$ cat src/rtl/pingpong_ram_sched_pkg.sv
`default_nettype none
// ============================================================================
//  Module      : pingpong_pkg
//  Description : Shared types for the ping-pong frame RAM scheduler.
//                bank_st_t tracks the occupancy of one frame RAM.
//                side_st_t is the state of the write-side or read-side FSM.
//  Revision    : 1.0 - initial release
// ============================================================================
package pingpong_pkg;

    typedef enum logic [1:0] {
        B_EMPTY   = 2'd0,
        B_WRITING = 2'd1,
        B_FULL    = 2'd2,
        B_READING = 2'd3
    } bank_st_t;

    typedef enum logic {
        S_IDLE = 1'b0,
        S_BUSY = 1'b1
    } side_st_t;

endpackage
`default_nettype wire

$ cat src/rtl/pp_side_fsm.sv
`default_nettype none
// ============================================================================
//  Module      : pp_side_fsm
//  Description : One side (write or read) of the ping-pong scheduler.
//                IDLE -> BUSY when start_ok, emitting a registered 1-cycle
//                cmd pulse. BUSY -> IDLE on finish (ptr toggles) or when the
//                watchdog expires (ptr toggles only if TOGGLE_ON_TIMEOUT).
//  Ports       : clk, rst      - clock, async active-high reset
//                start_ok      - all start conditions met (en, request, bank)
//                finish        - qualified finish pulse for the selected bank
//                cmd           - 1-cycle command pulse
//                busy          - side is in BUSY
//                timeout       - 1-cycle pulse, watchdog expired this cycle
//                ptr           - currently selected bank
//  Revision    : 1.0 - initial release
// ============================================================================
module pp_side_fsm
    import pingpong_pkg::*;
#(
    parameter int TIMEOUT           = 64,
    parameter bit TOGGLE_ON_TIMEOUT = 1'b0
) (
    input  logic clk,
    input  logic rst,
    input  logic start_ok,
    input  logic finish,
    output logic cmd,
    output logic busy,
    output logic timeout,
    output logic ptr
);

    localparam int              WD_W       = (TIMEOUT > 0) ? $clog2(TIMEOUT + 1) : 1;
    localparam logic [WD_W-1:0] c_wd_limit = WD_W'(TIMEOUT);

    side_st_t        r_state;
    side_st_t        w_state_nxt;
    logic            r_cmd;
    logic            r_ptr;
    logic [WD_W-1:0] r_wd;
    logic            w_start;
    logic            w_timeout;

    always_comb begin
        w_state_nxt = r_state;
        w_start     = 1'b0;
        w_timeout   = 1'b0;
        case (r_state)
            S_IDLE: begin
                if (start_ok) begin
                    w_state_nxt = S_BUSY;
                    w_start     = 1'b1;
                end
            end
            S_BUSY: begin
                // A finish arriving on the expiry cycle still counts as done.
                if (finish) begin
                    w_state_nxt = S_IDLE;
                end else if ((TIMEOUT > 0) && (r_wd == c_wd_limit)) begin
                    w_state_nxt = S_IDLE;
                    w_timeout   = 1'b1;
                end
            end
            default: w_state_nxt = S_IDLE;
        endcase
    end

    always_ff @(posedge clk or posedge rst) begin
        if (rst) begin
            r_state <= S_IDLE;
            r_cmd   <= 1'b0;
            r_ptr   <= 1'b0;
            r_wd    <= '0;
        end else begin
            r_state <= w_state_nxt;
            r_cmd   <= w_start;
            // Watchdog counts consecutive BUSY cycles; cleared whenever idle.
            if ((r_state == S_BUSY) && (w_state_nxt == S_BUSY)) begin
                r_wd <= r_wd + 1'b1;
            end else begin
                r_wd <= '0;
            end
            if (((r_state == S_BUSY) && finish) || (w_timeout && TOGGLE_ON_TIMEOUT)) begin
                r_ptr <= ~r_ptr;
            end
        end
    end

    assign cmd     = r_cmd;
    assign busy    = (r_state == S_BUSY);
    assign timeout = w_timeout;
    assign ptr     = r_ptr;

endmodule
`default_nettype wire

$ cat src/rtl/pingpong_ram_sched.sv
`default_nettype none
// ============================================================================
//  Module      : pingpong_ram_sched
//  Description : Master side of ram_manage_if. Schedules two frame RAMs as a
//                ping-pong pair: issues wr/rd command pulses, selects the bank
//                for each side and tracks per-bank occupancy so a frame is
//                never overwritten before read nor read before complete.
//  Ports       : clk, rst                 - clock, async active-high reset
//                en                       - allow new commands
//                frame_req, rd_ready      - upstream / downstream levels
//                wr_command, wr_ram_number- write pulse and selected bank
//                rd_command, rd_ram_number- read pulse and selected bank
//                wr_finish_0/1, rd_finish_0/1 - done pulses per bank
//                bank_full                - bank holds complete unread frame
//                wr_stall                 - writer blocked by occupied bank
//                frames_wr, frames_rd     - completed frame counters (wrap)
//                err_timeout, err_protocol- sticky errors, err_clr clears
//  Revision    : 1.0 - initial release
// ============================================================================
module pingpong_ram_sched
    import pingpong_pkg::*;
#(
    parameter int ROW       = 64,
    parameter int CLO       = 2400,
    parameter int CNT_WIDTH = 16,
    parameter int TIMEOUT   = 2 * ROW * CLO
) (
    input  logic                 clk,
    input  logic                 rst,
    input  logic                 en,
    input  logic                 frame_req,
    input  logic                 rd_ready,
    output logic                 wr_command,
    output logic                 wr_ram_number,
    output logic                 rd_command,
    output logic                 rd_ram_number,
    input  logic                 wr_finish_0,
    input  logic                 wr_finish_1,
    input  logic                 rd_finish_0,
    input  logic                 rd_finish_1,
    output logic [1:0]           bank_full,
    output logic                 wr_stall,
    output logic [CNT_WIDTH-1:0] frames_wr,
    output logic [CNT_WIDTH-1:0] frames_rd,
    output logic                 err_timeout,
    output logic                 err_protocol,
    input  logic                 err_clr
);

    bank_st_t             r_bank [0:1];
    logic [CNT_WIDTH-1:0] r_frames_wr;
    logic [CNT_WIDTH-1:0] r_frames_rd;
    logic                 r_err_timeout;
    logic                 r_err_protocol;

    logic w_wr_busy, w_wr_ptr, w_wr_to, w_wr_start, w_wr_fin;
    logic w_rd_busy, w_rd_ptr, w_rd_to, w_rd_start, w_rd_fin;
    logic w_wr_ok0, w_wr_ok1, w_rd_ok0, w_rd_ok1;
    logic w_proto_err;

    // A finish pulse is accepted only for the bank the busy side targets.
    assign w_wr_ok0 = w_wr_busy && !w_wr_ptr && (r_bank[0] == B_WRITING);
    assign w_wr_ok1 = w_wr_busy &&  w_wr_ptr && (r_bank[1] == B_WRITING);
    assign w_rd_ok0 = w_rd_busy && !w_rd_ptr && (r_bank[0] == B_READING);
    assign w_rd_ok1 = w_rd_busy &&  w_rd_ptr && (r_bank[1] == B_READING);

    assign w_wr_fin = (wr_finish_0 && w_wr_ok0) || (wr_finish_1 && w_wr_ok1);
    assign w_rd_fin = (rd_finish_0 && w_rd_ok0) || (rd_finish_1 && w_rd_ok1);

    assign w_proto_err = (wr_finish_0 && !w_wr_ok0) || (wr_finish_1 && !w_wr_ok1) ||
                         (rd_finish_0 && !w_rd_ok0) || (rd_finish_1 && !w_rd_ok1);

    assign w_wr_start = en && frame_req && !w_wr_busy && (r_bank[w_wr_ptr] == B_EMPTY);
    assign w_rd_start = en && rd_ready  && !w_rd_busy && (r_bank[w_rd_ptr] == B_FULL);

    pp_side_fsm #(
        .TIMEOUT           (TIMEOUT),
        .TOGGLE_ON_TIMEOUT (1'b0)
    ) u_wr_side (
        .clk      (clk),
        .rst      (rst),
        .start_ok (w_wr_start),
        .finish   (w_wr_fin),
        .cmd      (wr_command),
        .busy     (w_wr_busy),
        .timeout  (w_wr_to),
        .ptr      (w_wr_ptr)
    );

    // A timed-out read drops its frame and moves on to the other bank.
    pp_side_fsm #(
        .TIMEOUT           (TIMEOUT),
        .TOGGLE_ON_TIMEOUT (1'b1)
    ) u_rd_side (
        .clk      (clk),
        .rst      (rst),
        .start_ok (w_rd_start),
        .finish   (w_rd_fin),
        .cmd      (rd_command),
        .busy     (w_rd_busy),
        .timeout  (w_rd_to),
        .ptr      (w_rd_ptr)
    );

    // The write and read sides always touch banks in different states, so
    // the per-bank updates below never target the same bank in one cycle.
    always_ff @(posedge clk or posedge rst) begin
        if (rst) begin
            r_bank[0]      <= B_EMPTY;
            r_bank[1]      <= B_EMPTY;
            r_frames_wr    <= '0;
            r_frames_rd    <= '0;
            r_err_timeout  <= 1'b0;
            r_err_protocol <= 1'b0;
        end else begin
            if (w_wr_start) r_bank[w_wr_ptr] <= B_WRITING;
            if (w_wr_fin) begin
                r_bank[w_wr_ptr] <= B_FULL;
                r_frames_wr      <= r_frames_wr + 1'b1;
            end
            if (w_wr_to) r_bank[w_wr_ptr] <= B_EMPTY;

            if (w_rd_start) r_bank[w_rd_ptr] <= B_READING;
            if (w_rd_fin) begin
                r_bank[w_rd_ptr] <= B_EMPTY;
                r_frames_rd      <= r_frames_rd + 1'b1;
            end
            if (w_rd_to) r_bank[w_rd_ptr] <= B_EMPTY;

            if (err_clr) begin
                r_err_timeout  <= 1'b0;
                r_err_protocol <= 1'b0;
            end else begin
                if (w_wr_to || w_rd_to) r_err_timeout  <= 1'b1;
                if (w_proto_err)        r_err_protocol <= 1'b1;
            end
        end
    end

    assign wr_ram_number = w_wr_ptr;
    assign rd_ram_number = w_rd_ptr;
    assign bank_full     = {(r_bank[1] == B_FULL), (r_bank[0] == B_FULL)};
    assign wr_stall      = frame_req && en && !w_wr_busy && (r_bank[w_wr_ptr] != B_EMPTY);
    assign frames_wr     = r_frames_wr;
    assign frames_rd     = r_frames_rd;
    assign err_timeout   = r_err_timeout;
    assign err_protocol  = r_err_protocol;

endmodule
`default_nettype wire

$ cat config.mk
export PLATFORM = ihp-sg13g2
export DESIGN_NAME = pingpong_ram_sched
export DESIGN_NICKNAME = d
export VERILOG_FILES = /design/src/rtl/pingpong_ram_sched_pkg.sv /design/src/rtl/pp_side_fsm.sv /design/src/rtl/pingpong_ram_sched.sv
export SDC_FILE = /design/constraint.sdc
export NUM_CORES = 1
export LEC_CHECK = 0
export BUFFER_PORTS_ARGS = -buffer_cell sg13g2_buf_4
export CORE_ASPECT_RATIO = 0.9
export CORE_MARGIN = 20
export CORE_UTILIZATION = 58
export DETAILED_ROUTE_END_ITERATION = 6
export GPL_TIMING_DRIVEN = 1
export PLACE_DENSITY = 0.87
export SYNTH_ARGS = -nofsm -noshare
export SYNTH_HDL_FRONTEND = slang
export SYNTH_HIERARCHICAL = 1
export SYNTH_SLANG_ARGS = --single-unit
$ cat constraint.sdc
create_clock -name clk -period 1.7 [get_ports clk]
set_input_delay 0.085 -clock clk [delete_from_list [all_inputs] [get_ports clk]]
set_output_delay 0.085 -clock clk [all_outputs]
set_load 0.1 [all_outputs]
## Word-level counts from Yosys, hierarchy flattened

Index checks and enable logic that the tools add are counted.

| cells by class | value |
|---|---|
| add/sub/neg operators | 4 |
| magnitude comparators | 4 |
| equal/unequal tests | 9 |
| multiplexer cells | 38 |
| bitwise logic cells | 18 |
| reductions and logical operators | 48 |

Operator list:

| operator | count |
|---|---|
| $add 19x1->19 const B | 2 |
| $eq 19x19->1 const B | 2 |
| $mux 19 | 2 |
| $add 16x1->16 const B | 2 |
| $logic_and 1x1->1 | 29 |
| $mux 4 | 6 |
| $mux 1 | 18 |
| $mux 2 | 8 |
| $and 4x4->4 | 3 |
| $eq 2x2->1 const B | 5 |
| $logic_not 1->1 | 8 |
| $not 4->4 | 2 |
| $logic_or 1x1->1 | 7 |
| $reduce_bool 2->1 | 3 |
| $and 2x2->2 | 2 |
| $demux 2 s1 | 2 |
| $eq 2x1->1 const B | 2 |
| $ge 2x2->1 const B | 2 |
| $lt 2x1->1 const B | 2 |
| $not 1->1 | 4 |
| $not 1->2 | 2 |
| $not 2->2 | 2 |
| $or 2x2->2 | 2 |
| $or 4x4->4 | 1 |
| 2 further kinds | 3 |

| storage, ports and cells | value |
|---|---|
| register bits after elaboration | 82 |
| output and inout port bits | 41 |
| logic and storage cells | 135 |

## Logic depth before layout (Yosys ltp)

Gate-level depths: netlist of the first run.

| logic depth | value |
|---|---|
| depth after elaboration | 18 |
| gate-level depth with buffers | 8 |
| depth with buffers taken out | 8 |

## Hierarchy

Netlist of the first run, hierarchy kept.

By module, submodules not included:

| module | instances | cells an instance | area each (µm²) | seq. area each (µm²) |
|---|---|---|---|---|
| pingpong_ram_sched | 1 | 171 | 3269.5 | 1861.6 |
| pp_side_fsm (u_rd_side) | 1 | 119 | 2048.5 | 1077.8 |
| pp_side_fsm (u_wr_side) | 1 | 114 | 1988.6 | 1077.8 |

## Worst setup path after synthesis of the first run

OpenSTA, ideal clock, no wires.

| path | value |
|---|---|
| kind | register to register |
| from | register u_wr_side.r_ptr (netlist: u_wr_side/ptr) |
| to | register u_wr_side.r_state (netlist: u_wr_side/busy) |
| arrival | 1.492 ns |
| required time | 1.575 ns |
| path slack | 0.083 ns |
| cell stages (with the launch flop) | 9 |
| buffers on the path | 2 |
| clock period less this slack | 1.617 ns |
| path through | dfrbpq_1 > nor2b_2 > nand4_1 > nand2_1 > nor2b_1 > o21ai_1 > buf_2 > buf_4 > o21ai_1 |

| on the way | value |
|---|---|
| elaborated cells on any way between the ends | 17 |
| classes of those cells | mux (6); bitwise (1); reduce/logical (10) |

RTL lines:

| element | RTL line | RTL |
|---|---|---|
| start: declaration | pp_side_fsm.sv:39 | `logic r_ptr;` |
| start signal: assignment | pp_side_fsm.sv:84 | `r_ptr <= ~r_ptr;` |
| $logic_not 1->1 | pingpong_ram_sched.sv:62 | `assign w_wr_ok0 = w_wr_busy && !w_wr_ptr && (r_bank[0] == B_WRITING);` |
| $logic_and 1x1->1 (2 in series) | pingpong_ram_sched.sv:62 |  |
| $logic_and 1x1->1 | pingpong_ram_sched.sv:67 | `assign w_wr_fin = (wr_finish_0 && w_wr_ok0) \|\| (wr_finish_1 && w_wr_ok1);` |
| $logic_or 1x1->1 (*) | pingpong_ram_sched.sv:67 |  |
| net w_wr_fin | pingpong_ram_sched.sv:56 | `logic w_wr_busy, w_wr_ptr, w_wr_to, w_wr_start, w_wr_fin;` |
| $mux 1 (*) | pp_side_fsm.sv:57 | `if (finish) begin` |
| $pmux 1 s2 (*) | pp_side_fsm.sv:48 | `case (r_state)` |
| net u_wr_side.w_state_nxt | pp_side_fsm.sv:37 | `side_st_t w_state_nxt;` |
| end signal: assignment | pp_side_fsm.sv:75 | `r_state <= w_state_nxt;` |
| end: declaration | pp_side_fsm.sv:36 | `side_st_t r_state;` |

The timed path passes the listed nets; every way through them passes the cells marked *. The select of a mux whose other input is x is not followed.
A chain may end at the register's enable or synchronous reset.

## Worst setup path in the final report of the first run

| path | value |
|---|---|
| from | register u_rd_side.r_wd[12] |
| to | register u_rd_side.r_wd[9] |

| on the way | value |
|---|---|
| longest elaborated chain between the ends | 6 |

RTL lines:

| element | RTL line | RTL |
|---|---|---|
| start: declaration | pp_side_fsm.sv:40 | `logic [WD_W-1:0] r_wd;` |
| start signal: assignment | pp_side_fsm.sv:79 | `r_wd <= r_wd + 1'b1;` |
| $eq 19x19->1 | pp_side_fsm.sv:59 | `end else if ((TIMEOUT > 0) && (r_wd == c_wd_limit)) begin` |
| $mux 1 | pp_side_fsm.sv:59 |  |
| $mux 1 | pp_side_fsm.sv:57 |  |
| $pmux 1 s2 | pp_side_fsm.sv:48 |  |
| $logic_and 1x1->1 | pp_side_fsm.sv:78 | `if ((r_state == S_BUSY) && (w_state_nxt == S_BUSY)) begin` |
| $mux 19 | pp_side_fsm.sv:78 |  |

Every way passes these cells.

==> impl_metrics.csv, run 1 <==
group,metric,value,unit
place,portBuffers,50,
floorplanning,row_count,27,
timing,fin_crit,1.45,ns
place,place_inst,470,
clock_network,clk_pin_slew,0.04,ns
job,drv_cap,0,
yosys,syn-cell-area,7310,µm²
grt,grt_pass1_vias,3200,
place,gp_congestion,0.503,
yosys,synthSimpleGateAreaFrac,24.5,%
timing,slew_violations,0,
place,dp_slack,0.282,ns
detailed_routing,ant_nets,0,
outcome,violations,"max-fanout violations",
yosys,synth_top_area_share,55.0,%
grt,antenna_found_initial,0,
min_path,holdCritPathClass,"input pin to flop",
setup_path,critPathKind,"flop to flop",
timing,fin_crit_sh,85.2,%
yosys,yosys.cell_types.count,30,
cells_and_area,layout.nets,501,
floorplanning,die_x,158,µm
clock_network,postCtsSetupBuffers,0,
setup_path,reg2reg_slack,0.25,ns
floorplanning,io_pins,51,
clock_network,clk_latency,0.33,ns
floorplanning,taps,0,
power_and_ir_drop,power_density,627,nW/µm²
power_and_ir_drop,ir_drop,0.0190,V
cells_and_area,final_util,71.4,%
floorplanning,dieArea,23200,µm²
detailed_routing,drt_iter0_drc,233,
grt,grt_pass1_wl,20600,µm
setup_path,worstPathArrival,1.66,ns
timing,fin_tns_setup,0,ns
yosys,synth-seq-cells,82,
clock_network,htreeDepth,4,
setup_path,critPathMostFrequentCell,"buf_1",
setup_path,reg2reg_to,"u_rd_side/r_wd[9]",
setup_path,cp-end-kind,"flop",
setup_path,cp_data_required_time,1.91,ns
yosys,synth-xor-area-share,11.3,%
grt,grt_max_degree,17,
setup_path,crit_chain,"and3_2 > nand4_1 > o21ai_1 > buf_1 > buf_1 > nor2_1",
clock_network,clock_tree.root_cell,"buf_4",
detailed_routing,via_per_inst,6.34,
yosys,synth_flop_cell,"dfrbpq_1",
clock_network,cts.sinks,82,
yosys,synth_area_leader_cell,"dfrbpq_1",
yosys,synthCells,404,
timing,whs,0.0350,ns
floorplanning,start_util,60.6,%
power_and_ir_drop,leakagePower,270,nW
outcome,status,"complete, but fails checks",
detailed_routing,vias,3191,
yosys,synth_compound_area_share,6.26,%
min_path,hold_path_depth,5,
cells_and_area,drive_above_1_share,14.5,%
setup_path,max_stage_delay,0.24,ns
yosys,synth_comb_area_leader,"simple AND/OR/NAND/NOR gates",
timing,rsz0062_at_grt,"false",
grt,grtUsageTotal,7.72,%
detailed_routing,wl_metal3,5180,µm
floorplanning,fp.dieH,146,µm
yosys,synth_nets,414,
detailed_routing,first_pass_iters,4,
timing,drv_fanout,1,
yosys,muxShareOfSynthArea,0,%
timing,final-setup-viol-count,0,
detailed_routing,wl_per_cell,25.4,µm
clock_network,cts_buffer_depth,2,
yosys,yosys_warnings,5,
clock_network,cts_buffers,17,
min_path,min_from,"frame_req",
setup_path,cpMaxStageDelayCell,"dfrbpq_1",
setup_path,start_kind,"flop",
clock_network,postCtsResizedCells,0,
setup_path,worstRegToRegCells,6,
floorplanning,core-area,12100,µm²
grt,grt-ovfl-total,0,
timing,max_slew.worst_pin.slew,0.338,ns
detailed_routing,routed.top_layer,"Metal4",
yosys,synthTopCellsByArea,"dfrbpq_1 55%, xnor2_1 8.5%, nand4_1 4.8%",
timing,finalClockSkew,0.00827,ns
place,place_hpwl,9850,µm
timing,clock.fmax,0.690,GHz
timing,slew_headroom,86.5,%
detailed_routing,dr_wl_metal4,330,µm
setup_path,r2r-start,"u_rd_side/r_wd[12]",
detailed_routing,wirelength,12800,µm
cells_and_area,layoutNonFillerInstCount,503,
cells_and_area,diodes,0,
timing,hold_violations,0,
min_path,holdPathEnd,"u_wr_side/cmd",
yosys,yosysSeqAreaShare,55.0,%
cells_and_area,syn2layout_area_growth,17.7,%
detailed_routing,metal2_length,7280,µm
yosys,avgSynthCellArea,18.1,µm²
clock_network,cts_tree,"done",
setup_path,crit_fanout,7,
timing,setup_ws,0.252,ns
detailed_routing,drc,0,
worst max-delay path by stage:
stage	cells after the start	from	slack (ns)	to
2_1_floorplan	8	u_wr_side/ptr	0.08	u_wr_side/busy
3_3_place_gp	6	u_wr_side/ptr	0.34	frames_wr[9]
3_5_place_dp	6	u_wr_side/ptr	0.28	frames_wr[9]
4_1_cts	6	u_wr_side/ptr	0.28	frames_wr[8]
5_1_grt	6	u_wr_side/ptr	0.15	frames_wr[9]
6_report	6	u_rd_side/r_wd[12]	0.25	u_rd_side/r_wd[9]
area by class of cell:
cell class	count	area [µm²]
multi-input combinational	295	3080
inverter	18	98.0
sequential	82	4020
fill	526	3450
clock buffer	17	392
timing repair buffer	77	943
clock inverter	14	76.2
metal layers:
layer,vias up,GRT usage (%)
Metal4,0,0
Metal3,77,11.2
Metal2,1450,20.5
Metal5,-,0
Metal1,1664,-
where the power goes:
group	switching, mW	total [mW]	internal, mW
logic	0.736	1.06	0.327
registers	0.195	3.08	2.89
clock network	0.510	1.24	0.734
flip-flops by register name, indices dropped and copies added, names as in the netlist, 4 cells and up:
| signal | cells |
|---|---|
| u_wr_side/r_wd | 19 |
| frames_rd | 16 |
| u_rd_side/r_wd | 19 |
| r_bank | 4 |
| frames_wr | 16 |
placed cells by master, fill, tap and decap left out, types with 2 or more instances in the layout:
cell,synthesis,final
dfrbpq_1,82,82
buf_4,2,51
xnor2_1,43,43
nor2_1,37,37
inv_1,18,32
nand4_1,32,32
nand3_1,30,30
nand2_1,25,25
a21oi_1,23,23
buf_1,3,23
o21ai_1,17,17
buf_8,2,16
xor2_1,14,14
nor3_1,10,10
nor2b_1,9,9
nor4_1,9,9
and2_1,8,8
or3_1,7,7
nand3b_1,6,6
or2_1,4,4
and3_1,4,4
a21o_1,4,4
nand2b_1,3,3
and4_1,3,3
a21oi_2,2,2
dlygate4sd3_1,0,2
buf_2,2,2
or4_1,2,2
cells by family (layout without fill, tap and decap cells):
family,after synthesis,count (layout)
AND/OR/NAND/NOR,191,191
flip-flops,82,82
XOR/XNOR,57,57
AO/OA/AOI/OAI,47,47
buffers and inverters,27,126
worst max-delay path, delay by kind of cell (launching register included):
| family | cells | cell delay, ns |
|---|---|---|
| AO/OA/AOI/OAI | 1 | 0.23 |
| AND/OR/NAND/NOR | 3 | 0.49 |
| buffers and inverters | 2 | 0.36 |
| flip-flops | 1 | 0.24 |
synthesized netlist by cell type (all sizes together), types with 9 or more instances:
cell type  count
nand2         25
nor3          10
a21oi         25
o21ai         17
nor2          37
nand4         32
nor4           9
dfrbpq        82
nor2b         10
buf            9
inv           18
xor2          14
xnor2         43
nand3         30
repair_timing:
action | 4_1_cts | 5_1_grt
hold endpoints to repair | 2 | 0
hold buffers | 2 | 0
endpoints found under the setup margin | 0 | 0
metrics by stage:
step                power, mW  instance area [µm²]
floorplan                3.87                 7310
global placement         4.13                 8100
detailed placement       4.17                 8100
CTS                      5.41                 8600
global route             5.57                 8600
finish                   5.39                 8600
Note: power is estimated with default switching activity, not from simulation.
==> inputs of run 2 (changes only) <==
- ABC_AREA: default -> 1
==> run 2 against run 1 <==
Critical path type unchanged. Final area about the same. Highest routed layer is now Metal5. Flip-flop and latch count unchanged. The run still ends with max-fanout violations unresolved. Worst hold slack better by 0.019 ns. Critical endpoint is now u_wr_side/r_wd[18].
==> impl_metrics.csv, run 2 <==
group,metric,value,unit
grt,grt_max_degree,17,
yosys,synth_nets,444,
detailed_routing,drt_iter0_drc,166,
yosys,synth_area_leader_cell,"dfrbpq_1",
timing,hold_violations,0,
timing,clock.fmax,0.589,GHz
yosys,synth_flop_cell,"dfrbpq_1",
floorplanning,die_x,157,µm
clock_network,cts_tree,"done",
cells_and_area,regArea,4020,µm²
detailed_routing,wirelength,12000,µm
timing,finalClockSkew,0.00322,ns
setup_path,cp-end-kind,"flop",
yosys,yosys.cell_types.count,25,
clock_network,htreeDepth,4,
yosys,syn-cell-area,7110,µm²
place,place_hpwl,9000,µm
detailed_routing,wl_per_cell,21.8,µm
floorplanning,core-area,11900,µm²
floorplanning,taps,0,
yosys,yosysSeqAreaShare,56.5,%
yosys,synth_top_area_share,56.5,%
yosys,synthTopCellsByCount,"82 x dfrbpq_1, 61 x nor2_1, 57 x inv_1",
power_and_ir_drop,leakagePower,264,nW
cells_and_area,top_regs,"u_rd_side/r_wd (19), u_wr_side/r_wd (19)",
timing,setup_ws,0.000965,ns
grt,grt_pass1_vias,3125,
clock_network,cts_buffer_depth,2,
cells_and_area,layout_common_cells,"79 x dfrbpq_1, 71 x inv_1, 61 x nor2_1",
place,gp_congestion,0.504,
floorplanning,start_util,60.0,%
setup_path,start_kind,"flop",
outcome,violations,"max-fanout violations",
job,drv_cap,0,
clock_network,clk_pin_slew,0.03,ns
timing,drv_fanout,1,
setup_path,worstPathArrival,1.92,ns
place,portBuffers,50,
setup_path,crit_fanout,4,
outcome,status,"complete, but fails checks",
clock_network,clk_latency,0.34,ns
timing,slew_violations,0,
timing,slew_headroom,90.7,%
detailed_routing,first_pass_iters,4,
setup_path,critPathKind,"flop to flop",
cells_and_area,syn2layout_area_growth,21.0,%
yosys,synth.most_common_cell,"dfrbpq_1",
floorplanning,fp.dieH,145,µm
cells_and_area,multiInputGateArea,2740,µm²
cells_and_area,diodes,0,
min_path,holdCritPathClass,"input pin to flop",
cells_and_area,fill_cells,507,
grt,grt_pass1_wl,18900,µm
grt,grt-ovfl-total,0,
clock_network,cts.sinks,82,
place,place_inst,499,
yosys,synthTopCellsByArea,"dfrbpq_1 57%, nor2_1 6.2%, nand2_1 5.0%",
clock_network,clock_tree.root_cell,"buf_4",
yosys,avgSynthCellArea,16.4,µm²
yosys,synth-seq-cells,82,
timing,fin_crit_sh,99.9,%
setup_path,cp_data_required_time,1.92,ns
timing,final-setup-viol-count,0,
power_and_ir_drop,ir_drop,0.00816,V
timing,fin_tns_setup,0,ns
cells_and_area,drive_above_1_share,19.2,%
timing,fin_crit,1.70,ns
place,dp_slack,-0.0156,ns
clock_network,cts_buffers,17,
cells_and_area,layout.nets,549,
yosys,synthCells,434,
cells_and_area,layoutNonFillerInstCount,551,
power_and_ir_drop,finalPower,5.50,mW
min_path,hold_path_depth,5,
floorplanning,row_count,27,
detailed_routing,drc,0,
setup_path,worstRegToRegCells,10,
timing,max_slew.worst_pin.slew,0.234,ns
detailed_routing,vias,3194,
grt,grtUsageTotal,7.21,%
grt,antenna_found_initial,0,
floorplanning,dieArea,22700,µm²
yosys,yosys_warnings,5,
detailed_routing,via_per_inst,5.80,
floorplanning,io_pins,51,
power_and_ir_drop,power_density,640,nW/µm²
timing,rsz0062_at_grt,"true",
cells_and_area,final_common_cell,"dfrbpq_1",
detailed_routing,ant_nets,0,
timing,whs,0.0535,ns
[run 2: layout make-up]
class / instances / share of cell area (%)
Clock buffer: 17 / 4.56
Clock inverter: 14 / 0.886
Inverter: 61 / 4.03
Multi-Input combinational cell: 289 / 31.9
Sequential cell: 82 / 46.8
Timing Repair Buffer: 88 / 11.9
[run 2: per-layer routing]
metal   up-vias  GRT usage, %  part of all wire, %  wire, µm
Metal5        -             0                 0.11        13
Metal4        3        0.0790                  2.0       237
Metal3       69          10.7                   41      4890
Metal2     1439          18.9                   57      6880
Metal1     1683             -                    -         -
[run 2: path summary, 6_finish.rpt]
kind | slack (ns) | to | start
setup / recovery | 0.001 | u_wr_side/r_wd[18] | u_wr_side/r_wd[2]
hold / removal | 0.05 | err_protocol | rd_finish_0
setup reg to reg | 0.001 | u_wr_side/r_wd[18] | u_wr_side/r_wd[2]
hold reg to reg | 0.29 | u_rd_side/r_wd[0] | u_rd_side/r_wd[0]
max in group asynchronous | 0.81 | frames_wr[13] | rst
min in group asynchronous | 0.38 | u_rd_side/r_wd[5] | rst
[run 2: report_power, final]
part / total [mW] / internal, mW / switching, mW
Combinational: 1.20 / 0.339 / 0.861
Sequential: 3.07 / 2.91 / 0.165
Clock: 1.23 / 0.734 / 0.499
[run 2: logic make-up (layout without fill, tap and decap cells)]
kind of cell	count (synthesis)	after routing	share of synthesized area, %
compound gates	25	25	3.19
flops	82	82	56.5
buf+inv	63	180	5.08
simple gates	237	237	29.7
xor+xnor	27	27	5.51
[run 2: what timing repair did]
action,in CTS,in global routing
resized for setup,0,4
hold endpoints to repair,4,0
setup endpoints to repair,2,10
pin swaps,2,13
setup buffers,3,16
hold buffers,2,0
[run 2: worst max-delay path, cell delays in order, from the launching register on]
cell and delay, ns:
dfrbpq_2 0.19, nand3_1 0.12, nor3_2 0.17, nand4_1 0.23, nor3_2 0.17, nand4_1 0.15
buf_2 0.14, nor3_2 0.14, nand3_1 0.13, nand2_1 0.05, nor2b_2 0.09
[run 2: stage by stage]
stage / instance area (µm²) / util [%]
after floorplan: 7110 / -
after global placement: 7950 / 67.0
after detailed placement: 7950 / 67.0
after CTS: 8470 / 71.4
after global routing: 8600 / 72.6
final: 8600 / 72.6
==> inputs of run 3 (changes only) <==
- CORE_UTILIZATION: 58 -> 52
- PLACE_DENSITY: 0.87 -> 0.78
- clock period: 1.7 -> 1.5 ns (I/O delays scaled with it)
==> run 3 against run 2 <==
Combinational power increased by 15%. Sequential share of layout area shrank 0.39 points. Register-to-register slack is essentially flat. Non-clock buffer count up 3. Final cell count grew 0.54%. First-iteration DRC count grew 22%. Clock power is 15% higher. Worst hold slack got worse by 0.013 ns. Core utilization down 5.7 points. Critical endpoint unchanged. The run still ends with max-fanout violations unresolved. Critical path depth is the same. Largest power group unchanged.
==> impl_metrics.csv, run 3 (synthesized netlist as in run 2, its figures left out) <==
group,metric,value,unit
outcome,status,"complete, but fails checks",
outcome,violations,"max-fanout violations",
timing,slew_headroom,90.5,%
detailed_routing,via_per_inst,5.65,
grt,grt_pass1_vias,3210,
clock_network,cts_buffers,17,
floorplanning,die_x,163,µm
clock_network,cts_tree,"done",
clock_network,clk_latency,0.33,ns
timing,final-setup-viol-count,0,
clock_network,cts.sinks,82,
timing,fin_crit,1.49,ns
cells_and_area,syn2layout_area_growth,22.3,%
grt,grt_max_degree,17,
timing,finalClockSkew,0.00425,ns
place,portBuffers,50,
min_path,hold_path_depth,4,
setup_path,cp-end-kind,"flop",
floorplanning,fp.dieH,151,µm
detailed_routing,dr_wl_metal4,321,µm
floorplanning,start_util,54.7,%
setup_path,r2r-start,"u_wr_side/r_wd[0]",
timing,setup_ws,0.00872,ns
floorplanning,row_count,28,
cells_and_area,regArea,4030,µm²
detailed_routing,wl_per_cell,21.8,µm
power_and_ir_drop,leakagePower,329,nW
timing,rsz0062_at_grt,"true",
timing,max_slew.worst_pin.slew,0.237,ns
setup_path,crit_path_start,"u_wr_side/r_wd[0]",
clock_network,clk_pin_slew,0.03,ns
power_and_ir_drop,ir_drop,0.0161,V
cells_and_area,multiInputGateArea,2810,µm²
floorplanning,taps,0,
setup_path,worstPathArrival,1.71,ns
grt,grt_pass1_wl,19300,µm
grt,grt-ovfl-total,0,
cells_and_area,layout_common_cells,"74 x dfrbpq_1, 71 x inv_1, 58 x nor2_1",
detailed_routing,metal2_length,6740,µm
grt,grtUsageTotal,6.86,%
clock_network,cts_buffer_depth,2,
min_path,min_from,"wr_finish_1",
floorplanning,io_pins,51,
timing,clock.fmax,0.671,GHz
floorplanning,core-area,13000,µm²
cells_and_area,diodes,0,
setup_path,worstRegToRegCells,10,
floorplanning,dieArea,24600,µm²
setup_path,reg2reg_slack,0.009,ns
setup_path,critPathKind,"flop to flop",
detailed_routing,wirelength,12100,µm
place,place_hpwl,9230,µm
min_path,holdCritPathClass,"input pin to flop",
detailed_routing,ant_nets,0,
detailed_routing,wl_metal3,5000,µm
cells_and_area,fill_cells,595,
timing,hold_violations,0,
detailed_routing,vias,3129,
detailed_routing,drt_iter0_drc,202,
cells_and_area,top_regs,"u_rd_side/r_wd (19), u_wr_side/r_wd (19)",
place,gp_congestion,0.514,
timing,fin_crit_sh,99.4,%
timing,whs,0.0403,ns
clock_network,htreeDepth,4,
detailed_routing,first_pass_iters,4,
min_path,holdPathEnd,"frames_wr[0]",
setup_path,cp_data_required_time,1.71,ns
cells_and_area,drive_above_1_share,22.4,%
grt,antenna_found_initial,0,
timing,drv_fanout,1,
detailed_routing,drc,0,
timing,slew_violations,0,
cells_and_area,final_common_cell,"dfrbpq_1",
power_and_ir_drop,power_density,722,nW/µm²
setup_path,start_kind,"flop",
place,dp_slack,-0.0317,ns
timing,fin_tns_setup,0,ns
setup_path,reg2reg_to,"u_wr_side/r_wd[18]",
cells_and_area,layout.nets,552,
clock_network,clock_tree.root_cell,"buf_4",
job,drv_cap,0,
setup_path,crit_fanout,4,
==> run 3: changes by cell type in the layout (fill, tap and decap cells not counted), moves of 2 or more <==
cell,previous run,this run
nor2_1,61,58
dfrbpq_1,79,74
nor3_2,9,13
nor2_2,5,8
nor3_1,38,34
buf_2,3,6
dfrbpq_2,3,8
nor4_1,7,5
nor4_2,1,3
==> run 3: layer usage <==
layer,GRT usage (%),vias to the layer above,share of wire (%)
Metal1,-,1688,-
Metal2,17.8,1383,56
Metal3,10.6,58,41
Metal4,0,0,2.7
Metal5,0,-,0
==> run 3: area by class of cell <==
class / instances / share of cell area [%]
inverter: 61 / 3.98
clock inverter: 14 / 0.876
clock buffer: 17 / 4.51
sequential: 82 / 46.4
multi-input combinational: 289 / 32.3
timing repair buffer: 91 / 12.0
==> run 3: worst max path at each step <==
stage	end	slack, ns	cells past startpoint
CTS	u_wr_side/r_wd[18]	0.02	9
detailed placement	u_wr_side/r_wd[18]	-0.03	9
global placement	u_wr_side/r_wd[18]	0.08	9
global route	u_rd_side/r_wd[18]	-0.12	10
finish	u_wr_side/r_wd[18]	0.009	10
floorplan	u_rd_side/r_wd[18]	0.04	9
==> run 3: critical path: stages, from the launching register on <==
cell and delay [ns]:
dfrbpq_2 0.19, nand3_1 0.12, nor3_2 0.11, nand4_1 0.16, nor3_2 0.14, nand4_1 0.13, buf_2 0.11, nor3_2 0.13
nand3_1 0.13, nand2_1 0.05, nor2b_2 0.09
==> run 3: report_power, final <==
group	total [mW]	internal (mW)	switching [mW]
registers	3.49	3.30	0.184
logic	1.38	0.396	0.980
clock network	1.42	0.831	0.586
total	6.28	4.53	1.75
==> run 3: what timing repair did <==
action                     CTS  global route
cloned                       0             0
pin swaps                    4             9
setup buffers                4             9
hold buffers                 1             0
setup endpoints to repair    4            31
gates resized for setup      0            20
hold endpoints to repair     2             0
==> run 3: metrics by stage <==
stage	std cells	instance area, µm²	utilization, %	power, mW
final	554	8700	66.9	6.28
after global routing	554	8700	66.9	6.51
after CTS	545	8530	65.6	6.29
after detailed placement	509	8020	61.7	4.87
after global placement	509	8020	61.7	4.84
after floorplan	434	7110	-	4.44
